## config.mk

```make
export PLATFORM = ihp-sg13g2
export DESIGN_NAME = bpm_detector
export DESIGN_NICKNAME = d
export VERILOG_FILES = /design/src/rtl/bpm_detector.sv
export SDC_FILE = /design/constraint.sdc
export NUM_CORES = 1
export LEC_CHECK = 0
export ABC_AREA = 1
export BUFFER_PORTS_ARGS = -buffer_cell sg13g2_buf_2
export CORE_ASPECT_RATIO = 1.5
export CORE_MARGIN = 20
export CORE_UTILIZATION = 60
export CTS_CLUSTER_DIAMETER = 60
export DETAILED_ROUTE_END_ITERATION = 8
export PLACE_DENSITY_LB_ADDON = 0.12
export SLEW_MARGIN = 15
export SYNTH_ARGS = -nofsm -noshare
export SYNTH_HDL_FRONTEND = slang
export SYNTH_SLANG_ARGS = --single-unit
export TNS_END_PERCENT = 30
```

## constraint.sdc

```tcl
create_clock -name clk -period 6.1 [get_ports clk]
set_input_delay 1.22 -clock clk [delete_from_list [all_inputs] [get_ports clk]]
set_output_delay 1.22 -clock clk [all_outputs]
set_load 0.05 [all_outputs]
```

## src/rtl/bpm_detector.sv

```systemverilog
// Tap-tempo receiver: measures clk cycles between beat_in rising edges and converts to BPM.
// Result appears NW+1 cycles after edge detection; edges arriving mid-divide restart timing only.
module bpm_detector #(
  parameter int CLOCK_FREQ = 100_000_000,
  parameter int MIN_BPM    = 40,
  parameter int MAX_BPM    = 200
) (
  input  logic       clk,
  input  logic       reset,
  input  logic       beat_in,
  output logic [7:0] bpm,
  output logic       bpm_valid,
  output logic       bpm_update,
  output logic       timeout,
  output logic       busy
);

  localparam longint N          = longint'(CLOCK_FREQ) * 60;
  localparam int     NW         = $clog2(N + 1);
  localparam longint MAX_PERIOD = N / longint'(MIN_BPM);
  localparam int     PW         = $clog2(MAX_PERIOD + 1);
  localparam int     BW         = (NW > 1) ? $clog2(NW) : 1;

  localparam logic [NW-1:0] N_VEC   = NW'(N);
  localparam logic [PW-1:0] MAX_CNT = PW'(MAX_PERIOD);
  localparam logic [NW-1:0] Q_MIN   = NW'(MIN_BPM);
  localparam logic [NW-1:0] Q_MAX   = NW'(MAX_BPM);

  typedef enum logic [1:0] {IDLE, MEASURE, DIVIDE, OUTPUT} state_t;
  state_t state, state_next;

  logic          sync1, sync2, hist;
  logic          beat_edge;
  logic [PW-1:0] cnt;
  logic          cnt_sat;
  logic [PW:0]   period;
  logic [PW-1:0] rem;
  logic [PW:0]   trial;
  logic          q_bit;
  logic [NW-1:0] quot;
  logic [BW-1:0] bit_idx;
  logic [7:0]    bpm_clamped;

  assign beat_edge = sync2 & ~hist;
  assign cnt_sat   = (cnt == MAX_CNT);
  assign busy      = (state == DIVIDE) || (state == OUTPUT);

  always_ff @(posedge clk or posedge reset) begin
    if (reset) begin
      sync1 <= 1'b0;
      sync2 <= 1'b0;
      hist  <= 1'b0;
    end else begin
      sync1 <= beat_in;
      sync2 <= sync1;
      hist  <= sync2;
    end
  end

  // Restoring divide step: remainder stays below the divisor, so PW bits suffice.
  always_comb begin
    trial       = {rem, N_VEC[bit_idx]};
    q_bit       = (trial >= period);
    bpm_clamped = quot[7:0];
    if (quot > Q_MAX)
      bpm_clamped = 8'(MAX_BPM);
    else if (quot < Q_MIN)
      bpm_clamped = 8'(MIN_BPM);
  end

  always_ff @(posedge clk or posedge reset) begin
    if (reset) state <= IDLE;
    else       state <= state_next;
  end

  always_comb begin
    state_next = state;
    case (state)
      IDLE:    if (beat_edge) state_next = MEASURE;
      MEASURE: begin
        if (beat_edge)    state_next = DIVIDE;
        else if (cnt_sat) state_next = IDLE;
      end
      DIVIDE:  if (bit_idx == '0) state_next = OUTPUT;
      OUTPUT:  state_next = MEASURE;
      default: state_next = IDLE;
    endcase
  end

  always_ff @(posedge clk or posedge reset) begin
    if (reset) begin
      cnt        <= '0;
      period     <= '0;
      rem        <= '0;
      quot       <= '0;
      bit_idx    <= '0;
      bpm        <= '0;
      bpm_valid  <= 1'b0;
      bpm_update <= 1'b0;
      timeout    <= 1'b0;
    end else begin
      bpm_update <= 1'b0;
      timeout    <= 1'b0;

      // Cleared on every edge so the next interval starts immediately, even mid-divide.
      if (beat_edge || state == IDLE)
        cnt <= '0;
      else if (!cnt_sat)
        cnt <= cnt + PW'(1);

      case (state)
        MEASURE: begin
          if (beat_edge) begin
            period  <= {1'b0, cnt} + (PW+1)'(1);
            rem     <= '0;
            quot    <= '0;
            bit_idx <= BW'(NW - 1);
          end else if (cnt_sat) begin
            timeout   <= 1'b1;
            bpm_valid <= 1'b0;
          end
        end
        DIVIDE: begin
          rem     <= PW'(q_bit ? trial - period : trial);
          quot    <= {quot[NW-2:0], q_bit};
          bit_idx <= bit_idx - BW'(1);
        end
        OUTPUT: begin
          bpm        <= bpm_clamped;
          bpm_valid  <= 1'b1;
          bpm_update <= 1'b1;
        end
        default: ;
      endcase
    end
  end

endmodule

```

After elaboration in Yosys (flattened, before gate mapping)
Memory sizes are Yosys's and may differ from the RTL's.
Index checks and enable logic that the tools add are counted.
{"block": "totals", "regBits": 140, "romBits": 64, "elab_cells": 69, "inputBits": 3, "n_memories": 1, "output_inout_bits": 12}
{"name": "(name not given)", "words": 64, "width": 1, "read_ports": 1, "rd_clocked_by_memory_dff": 0, "write_ports": 0, "line_no": "62", "rtl": "trial = {rem, N_VEC[bit_idx]};"}
{"block": "op_classes", "eq_ne": 11, "magnitude_cmp": 4, "bitwise": 2, "addsub": 4, "muxes": 24, "reduce_logical": 10}
{"operator": "2-to-1 mux 28 bit", "count": 4}
{"operator": "case mux 33 bit (2 select lines)", "count": 1}
{"operator": "case mux 28 bit (2 select lines)", "count": 1}
{"operator": "greater-than comparator 33 x 8 -> 1 bit (second input constant)", "count": 1}
{"operator": "less-than comparator 33 x 6 -> 1 bit (second input constant)", "count": 1}
{"operator": "2-to-1 mux 33 bit", "count": 1}
{"operator": "adder 28 x 1 -> 29 bit (second input constant)", "count": 1}
{"operator": ">= comparator 29 bit", "count": 1}
{"operator": "adder 28 x 1 -> 28 bit (second input constant)", "count": 1}
{"operator": "== test 28 bit (second input constant)", "count": 1}
{"operator": "subtractor 28 bit", "count": 1}
{"operator": "2-to-1 mux 8 bit", "count": 2}
{"operator": "case mux 6 bit (2 select lines)", "count": 1}
{"operator": "2-to-1 mux 2 bit", "count": 4}
{"operator": "inequality test 2 bit (second input constant)", "count": 4}
{"operator": "case mux 2 bit (4 select lines)", "count": 1}
{"operator": "less-than comparator 6 x 7 -> 1 bit (second input constant)", "count": 1}
{"operator": "2-to-1 mux 1 bit", "count": 7}
{"operator": "zero test 6 bit", "count": 1}
{"operator": "2-to-1 mux 6 bit", "count": 1}
{"operator": "AND reduction 3 bit", "count": 2}
{"operator": "subtractor 6 x 1 -> 6 bit (second input constant)", "count": 1}
{"operator": "== test 2 bit (second input constant)", "count": 2}
{"operator": "inequality test 2 x 1 -> 1 bit (second input constant)", "count": 2}
{"operator": "other kinds (9)", "count": 12}

Depth between registers and ports, before layout
Gate-level depths: netlist of the first run.
{"block": "depth", "word_depth": 5, "depth_mapped": 32, "ltp_nobuf": 31}

Worst setup path after synthesis of the first run
Ideal clock, no wire load.
{"block": "synth_path", "path_type": "reg2reg", "startpoint": "register cnt[0]", "endpoint": "register period[27]", "required_time_ns": 5.978, "stages_incl_launch_ff": 27, "path_slack_ns": 3.820, "setup_ns": 0.122, "n_path_buf": 0, "t_arrival_ns": 2.158, "period_less_slack_ns": 2.280, "path_cell_list": "dfrbpq_1 -> nand2_2 -> nor3_2 -> nand2_2 -> nor2_2 -> nand2_2 -> nor2_2 -> nand2_2 -> nor2_2 -> nand2_2 -> nor2_2 -> nand2_2 -> nor2_2 -> nand3_1 -> nor2_2 -> nand2_2 -> nor2_2 -> nand2_2 -> nor2_2 -> inv_2 -> nor2b_2 -> nand2_2 -> nor2_2 -> nand2_2 -> o21ai_1 -> nand2_2 -> a21oi_2"}
{"block": "synth_between", "elab_chain_cells": 1}
{"item": "start, declared", "line_no": "34", "rtl": "logic [PW-1:0] cnt;"}
{"item": "start signal, assigned", "line_no": "109", "rtl": "cnt <= cnt + PW'(1);"}
{"item": "adder 28 x 1 -> 29 bit", "line_no": "114", "rtl": "period <= {1'b0, cnt} + (PW+1)'(1);"}
{"item": "end signal, assigned", "line_no": "114"}
{"item": "end, declared", "line_no": "36", "rtl": "logic [PW:0] period;"}
No other way between the ends.
A chain may end at the register's enable or synchronous reset.

Final worst setup path of the first run
Same ends and word-level chain as after synthesis.

==> results.cfg, run 1 <==
[pwr]
power_switching_mw = 0.906
ir_worst_vdd_v = 0.00337
swShare = 0.264
pwr-share-seq = 0.458
powerDensity_nw_per_um2 = 222
p_int_mw = 2.53
p_comb_frac = 0.217
leakage_nw = 515
clkPwrFrac = 0.325

[layout]
instances_no_fill = 1061
fill_cells = 1105
finalNetCount = 1054
area_growth_pct = 13.6
antenna-diode-count = 0
drive_gt1_frac = 0.0848

[global_route]
track_usage = 0.0891
grt_max_degree = 17
antenna_found_initial = 0
grt_overflow_total = 0
grt_pass1_vias = 6258
grt_pass1_wl_um = 38600

[synthesis]
syn_inst = 961
ys.warnings.count = 1
synth-seq-cells = 140
syn_area_sq_um = 13600
yosysTopAreaCell = dfrbpq_1
ys.flop_type = dfrbpq_1
synth.area.top_cells = dfrbpq_1, nand2_1, nor2_1, a21oi_1, inv_1
syn_nets = 964
synth_top_area_frac = 0.503
ys_types = 30
yosysMostFrequentCell = nand2_1
netlist_top_cells_count = nand2_1, nor2_1, dfrbpq_1
synth.avg_cell_area_sq_um = 14.2
ys_seq_area_frac = 0.503

[setup_path]
slowest_stage = dfrbpq_1
worst-setup-path-type = flop to flop
cp_common_cell = nand2_2
end_kind = flop
worstPathArrival_ns = 3.09
critPathBufInv = 1
slowest_delay_ns = 0.22
cp_max_fo = 4
cp_top_family = simple AND/OR/NAND/NOR gates
start_kind = flop
worst_ep_required_time_ns = 6.34

[floorplanning]
die-area_sq_um = 36600
rows = 48
taps = 0
initial_core_util = 0.612
die_x_um = 163
pin_count = 15
dieHeight_um = 225
core_sq_um = 22300

[route]
route.detailed.drc = 0
drtAntennaViolNets = 0
num_vias = 6378
wl_um = 23600
wl_per_cell_um = 22.2
viasPerCell = 6.01
drtIter0Drc = 327
firstDrtPassIters = 4

[cts]
root_buffer = buf_8
clkSinkCount = 140
cts_max_path_buffers = 3
clk_latency_ns = 0.36
ctsHtreeMaxLevel = 5
clkSlewWorstSetupHoldPaths_ns = 0.02
cts_setup_buffers = 0
tritoncts = done
cts_resized = 0
ctsHoldBuffers = 0
cts_buffers = 49

[placed_design]
port_buffers = 14
place.gp.congestion = 0.453
post-dp-hpwl_um = 17900
placed_cells_incl_taps = 1000

[run_status]
outcome = finished, violations left
violations = max-fanout violations

[sta]
rsz0062_at_grt = false
fin_skew_ns = 0.00742
drv_fanout = 1
setup_tns_ns = 0
slew_viol_final = 0
setup_violations = 0
final-hold-violation-count = 0
max_slew_margin = 0.781
fmax_ghz = 0.350
min_period_over_period = 0.469
tightest_slew_ns = 0.548
min_period_ns = 2.86

[run]
maxCapViolCount = 0

[min_path]
hold_path.class = flop to flop
## power by group through the flow
stage,Combinational (mW),Clock [mW],Sequential [mW]
3_3_place_gp,0.714,0,1.58
5_1_grt,0.839,1.17,1.59
2_1_floorplan,0.567,0,1.58
4_1_cts,0.743,1.12,1.57
3_5_place_dp,0.735,0,1.58
6_report,0.745,1.12,1.57
## path summary, 6_finish.rpt
path	start	endpoint	slack [ns]	depth (start not counted)
worst min register to register	sync2	hist	0.21	0
worst max-delay path	cnt[0]	period[27]	3.24	26
min in group asynchronous	reset	period[23]	1.28	2
worst min-delay path	sync2	hist	0.21	0
worst max register to register	cnt[0]	period[27]	3.24	26
max in group asynchronous	reset	quot[1]	3.80	6
## layout by cell type, fill, tap and decap left out, types with 2 or more instances in the layout
cell type / count
a21oi_1: 92
xor2_1: 14
nand4_1: 7
nor2_1: 141
nor2b_1: 6
buf_16: 16
nand2_1: 185
buf_1: 59
a21o_1: 7
nor2_2: 10
nand2_2: 12
nand2b_1: 18
and2_1: 4
xnor2_1: 35
nand3b_1: 2
nand3_1: 27
buf_2: 14
and3_1: 3
dfrbpq_1: 140
inv_1: 135
buf_8: 33
o21ai_1: 72
nor4_1: 9
nor3_1: 13
## metrics by stage
stage	power (mW)	util	setup WS [ns]	hold WS (ns)	area [sq um]
final	3.43	0.695	3.24	0.210	15500
after global routing	3.60	0.695	2.94	0.222	15500
after CTS	3.44	0.695	3.26	0.212	15500
after detailed placement	2.32	0.625	3.26	0.207	13900
after global placement	2.29	0.625	3.39	0.208	13900
after floorplan	2.15	-	2.28	0.184	13600
## logic make-up (layout without fill, tap and decap cells)
| kind of cell | count (synthesis) | in the layout | synth area share |
|---|---|---|---|
| DFF | 140 | 140 | 0.503 |
| buffers and inverters | 159 | 259 | 0.0702 |
| AOI/OAI and AO/OA | 173 | 173 | 0.118 |
| and+or+nand+nor | 439 | 439 | 0.256 |
| muxes | 1 | 1 | 0.00133 |
| xor gates and xnor gates | 49 | 49 | 0.0521 |
## per-layer routing
layer / vias up / global-route usage / wire, um
Metal1: 3347 / - / -
Metal3: 173 / 0.119 / 8900
Metal4: 0 / 0.00195 / 1010
Metal2: 2858 / 0.249 / 13700
Metal5: - / 0 / 0
## final cells by class
cell class / instances / area [sq um] / share of cell area
multi-input combinational: 662 / 5820 / 0.376
clock buffer: 49 / 1500 / 0.0971
timing repair buffer: 73 / 555 / 0.0358
inverter: 125 / 688 / 0.0444
clock inverter: 12 / 65.3 / 0.00422
sequential: 140 / 6860 / 0.443
## flip-flops by register name (all words and copies together) (netlist names)
register / cells
bit_idx: 6
hist: 1
timeout: 1
state: 2
sync2: 1
cnt: 28
rem: 28
sync1: 1
period: 29
bpm_valid: 1
bpm: 8
quot: 33
bpm_update: 1
Power figures use the tool's default switching activity.
==> inputs of run 2 (changes only) <==
clock period = 2.87 ns   (was 6.1 ns; I/O delays follow)
==> run 2 against run 1 <==
  * Critical endpoint unchanged
  * The flow still finishes with violations (max-fanout violations)
  * Global-route usage decreased by 0.11 points
  * Critical path type unchanged
  * Count of clock-buffer cells in the layout did not move
  * Combinational power increased by 110%
==> results.cfg, run 2 (synthesis results as in run 1) <==
[route]
drtIter0Drc = 331
wl_um = 23100
dr.max_layer_used = Metal5
viasPerCell = 6.02
wl_per_cell_um = 21.5
routed-wl-metal3_um = 8800
metal2_length_um = 13500
firstDrtPassIters = 4
route.detailed.drc = 0
drtAntennaViolNets = 0
num_vias = 6449
wl_metal4_um = 778

[cts]
cts_max_path_buffers = 3
clkSlewWorstSetupHoldPaths_ns = 0.02
root_buffer = buf_8
tritoncts = done
ctsHtreeMaxLevel = 5
ctsHoldBuffers = 0
clk_latency_ns = 0.37
clkSinkCount = 140
cts_buffers = 49

[pwr]
p_comb_frac = 0.218
power_switching_mw = 1.91
p_int_mw = 5.38
swShare = 0.262
power_mw = 7.29
powerDensity_nw_per_um2 = 468
pwr-share-seq = 0.458
ir_worst_vdd_v = 0.0194
leakage_nw = 516
clkPwrFrac = 0.323

[global_route]
grt_max_degree = 17
track_usage = 0.0881
antenna_found_initial = 0
grt_overflow_total = 0
grt_pass1_wl_um = 38300
grt_pass1_vias = 6287

[setup_path]
slowest_stage = dfrbpq_1
slowest_delay_ns = 0.22
worstPathArrival_ns = 2.82
worst_ep_required_time_ns = 3.11
start_kind = flop
cp_max_fo = 4
cp_common_cell = nand2_2
critPathBufInv = 1
cp_top_family = simple AND/OR/NAND/NOR gates
end_kind = flop
worst-setup-path-type = flop to flop

[layout]
final_util = 0.699
area_growth_pct = 14.2
top_regs = quot x33, period x29
drive_gt1_frac = 0.0877
fill_cells = 1071
largest_reg_flops = 33
antenna-diode-count = 0
finalNetCount = 1065
registers.top_by_ff_count = quot
final_cell_mix = nand2_1, nor2_1, dfrbpq_1, inv_1, a21oi_1
final_common_cell = nand2_1

[sta]
final-hold-violation-count = 0
setup_violations = 0
slew_viol_final = 0
min_period_ns = 2.58
rsz0062_at_grt = false
setup_tns_ns = 0
fmax_ghz = 0.388
drv_fanout = 1
fin_skew_ns = 0.0113
hold_slack_ns = 0.204
max_slew_margin = 0.738
min_period_over_period = 0.899
tightest_slew_ns = 0.657

[min_path]
hold_path.class = flop to flop

[run]
maxCapViolCount = 0

[placed_design]
place.gp.congestion = 0.467
post-dp-hpwl_um = 17600
port_buffers = 14

[floorplanning]
pin_count = 15
rows = 48
taps = 0
dieHeight_um = 225
core_sq_um = 22300
die_x_um = 163
initial_core_util = 0.612
die-area_sq_um = 36600

[run_status]
violations = max-fanout violations
outcome = finished, violations left
run 2: cell type report:
class / instances / area, sq um / area share
Clock inverter: 12 / 65.3 / 0.00419
Sequential cell: 140 / 6860 / 0.440
Timing Repair Buffer: 84 / 639 / 0.0410
Clock buffer: 49 / 1500 / 0.0965
Multi-Input combinational cell: 662 / 5830 / 0.374
Inverter: 125 / 689 / 0.0442
run 2: worst paths after layout:
kind | startpoint | endpoint | slack, ns | cells past startpoint
worst max-delay path | cnt[0] | period[27] | 0.29 | 26
worst min register to register | sync2 | hist | 0.20 | 0
min in group asynchronous | reset | period[24] | 0.64 | 3
worst max register to register | cnt[0] | period[27] | 0.29 | 26
worst min-delay path | sync2 | hist | 0.20 | 0
max in group asynchronous | reset | rem[10] | 1.63 | 5
run 2: timing repair:
action,4_1_cts,5_1_grt
setup endpoints to repair,0,20
gates resized for setup,0,2
setup buffers,0,4
run 2: power by group through the flow:
stage	Clock, mW	Sequential [mW]	Combinational [mW]
5_1_grt	2.49	3.37	1.80
3_5_place_dp	0	3.37	1.56
3_3_place_gp	0	3.35	1.53
2_1_floorplan	0	3.35	1.21
6_report	2.36	3.34	1.59
4_1_cts	2.38	3.35	1.58
run 2: metrics by stage:
stage,setup slack (ns),area (sq um),cells
6_report,0.290,15600,1072
5_1_grt,0.00291,15600,1072
4_1_cts,0.220,15500,1068
3_5_place_dp,0.251,14000,1007
3_3_place_gp,0.280,14000,1007
2_1_floorplan,0.590,13600,961
run 2: routing by layer:
metal   track usage  vias to the layer above
Metal1            -                     3376
Metal2        0.244                     2920
Metal3        0.121                      151
Metal4     0.000610                        2
Metal5            0                        -
==> inputs of run 3 (changes only) <==
CELL_PAD_IN_SITES_DETAIL_PLACEMENT = 2   (was default)
CELL_PAD_IN_SITES_GLOBAL_PLACEMENT = 2   (was default)
CORE_UTILIZATION = 41   (was 60)
==> run 3 against run 2 <==
  * The flow still finishes with violations (max-fanout violations)
  * Die area is 36% higher
  * Final cell count is 1.7% higher
  * Routed wire length is 30% higher
  * Combinational power is 9% higher
  * Clock skew is 0.0034 ns lower
  * Register-to-register slack worse by 0.18 ns
  * Sequential share of layout area is 0.47 points lower
  * Critical path depth stayed put
  * First-iteration DRC count is 21% lower
  * Worst hold slack worse by 0.012 ns
  * Maximum frequency is 6.5% lower
  * Design area is 1.2% higher
  * Critical endpoint unchanged
  * Largest cell class unchanged
==> results.cfg, run 3 (synthesis results as in run 1) <==
[run_status]
outcome = finished, violations left
violations = max-fanout violations

[sta]
tightest_slew_ns = 0.581
fin_skew_ns = 0.00798
slew_viol_final = 0
fmax_ghz = 0.362
hold_slack_ns = 0.191
min_period_over_period = 0.962
drv_fanout = 1
min_period_ns = 2.76
rsz0062_at_grt = true
final-hold-violation-count = 0
setup_violations = 0
max_slew_margin = 0.768
layout_setup_ws_ns = 0.110
setup_tns_ns = 0

[setup_path]
worstPathArrival_ns = 3.01
start_kind = flop
critPathBufInv = 1
cp_max_fo = 3
slowest_stage = dfrbpq_1
worst_ep_required_time_ns = 3.12
cp_common_cell = nand2_2
worst-setup-path-type = flop to flop
cp.depth = 26
slowest_delay_ns = 0.20
end_kind = flop
cp_top_family = simple AND/OR/NAND/NOR gates
r2r_cells = 26
rrSetupSlack_ns = 0.11

[route]
num_vias = 6546
firstDrtPassIters = 4
viasPerCell = 6.01
route.detailed.drc = 0
drtIter0Drc = 262
wl_per_cell_um = 27.6
drtAntennaViolNets = 0
wl_um = 30100

[layout]
instances_no_fill = 1090
final_common_cell = nand2_1
antenna-diode-count = 0
final_util = 0.485
final_cell_mix = nand2_1, nor2_1, dfrbpq_1, inv_1, a21oi_1
fill_cells = 2146
drive_gt1_frac = 0.0991
registers.top_by_ff_count = quot
fin_area_sq_um = 15800
area_growth_pct = 15.6
largest_reg_flops = 33
finalNetCount = 1083
top_regs = quot x33, period x29

[floorplanning]
pin_count = 15
dieHeight_um = 263
die-area_sq_um = 49800
taps = 0
die_x_um = 189
core_sq_um = 32500
initial_core_util = 0.419
rows = 58

[global_route]
grt_pass1_wl_um = 47400
grt_overflow_total = 0
grt_pass1_vias = 7030
track_usage = 0.0812
antenna_found_initial = 0
grt_max_degree = 17

[placed_design]
placed_cells_incl_taps = 1007
post-dp-hpwl_um = 22400
pre_cts_slack_ns = 0.0615
port_buffers = 14
place.gp.congestion = 0.462
placed_cell_area_sq_um = 14000

[cts]
cts_buffers = 49
clkSinkCount = 140
tritoncts = done
clk_latency_ns = 0.37
clkSlewWorstSetupHoldPaths_ns = 0.02
root_buffer = buf_8
ctsHoldBuffers = 0
ctsHtreeMaxLevel = 5
cts_max_path_buffers = 3

[pwr]
ir_worst_vdd_v = 0.0117
powerDensity_nw_per_um2 = 476
power_mw = 7.50
leakage_nw = 1100

[run]
maxCapViolCount = 0

[min_path]
hold_depth = 0
hold_path.class = flop to flop
[run 3: cell types whose count changed in the layout (fill, tap and decap cells not counted), moves of 2 or more]
cell,previous run,this run
buf_1,68,80
buf_2,16,18
buf_4,0,4
dfrbpq_1,140,136
dfrbpq_2,0,4
[run 3: final timing paths]
check / from / to
max in group asynchronous: reset / cnt[7]
hold reg to reg: sync1 / sync2
min in group asynchronous: reset / sync1
hold / removal: sync1 / sync2
setup reg to reg: cnt[1] / period[27]
setup / recovery: cnt[1] / period[27]
[run 3: cell type report]
class	instances	area, sq um	share of cell area
flip-flops and latches	140	6870	0.435
multi-input cells	662	5840	0.370
clock buffers	49	1500	0.0954
repair buffers	102	802	0.0509
inverters	125	691	0.0438
clock inverters	12	65.3	0.00414
[run 3: timing repair]
action | in CTS | in global routing
resized for setup | 0 | 13
endpoints found under the setup margin | 0 | 36
setup buffers | 0 | 22
[run 3: routing by layer]
metal,up-vias,global-route usage,wire (um)
Metal4,2,0.00126,338
Metal5,-,0,6
Metal2,3093,0.236,18900
Metal3,55,0.104,10800
Metal1,3396,-,-
[run 3: report_power, final]
group / switching (mW) / total, mW / internal, mW
clock: 0.723 / 2.39 / 1.66
sequential: 0.199 / 3.38 / 3.18
combinational: 1.17 / 1.74 / 0.573
total: 2.09 / 7.50 / 5.41
[run 3: worst reg2reg max path: stages, from the launching register on]
cell	delay (ns)
dfrbpq_1	0.20
nand2_2	0.08
nor3_2	0.13
nand2_2	0.09
nor2_2	0.09
nand2_2	0.08
nor2_2	0.09
nand2_2	0.07
nor2_2	0.08
nand2_2	0.07
nor2_2	0.13
nand2_2	0.08
nor2_2	0.09
nand3_1	0.16
nor2_2	0.11
nand2_2	0.09
nor2_2	0.08
nand2_2	0.08
nor2_2	0.08
inv_2	0.04
nor2b_2	0.07
nand2_2	0.08
nor2_2	0.11
nand2_2	0.09
o21ai_1	0.18
nand2_2	0.11
a21oi_2	0.07
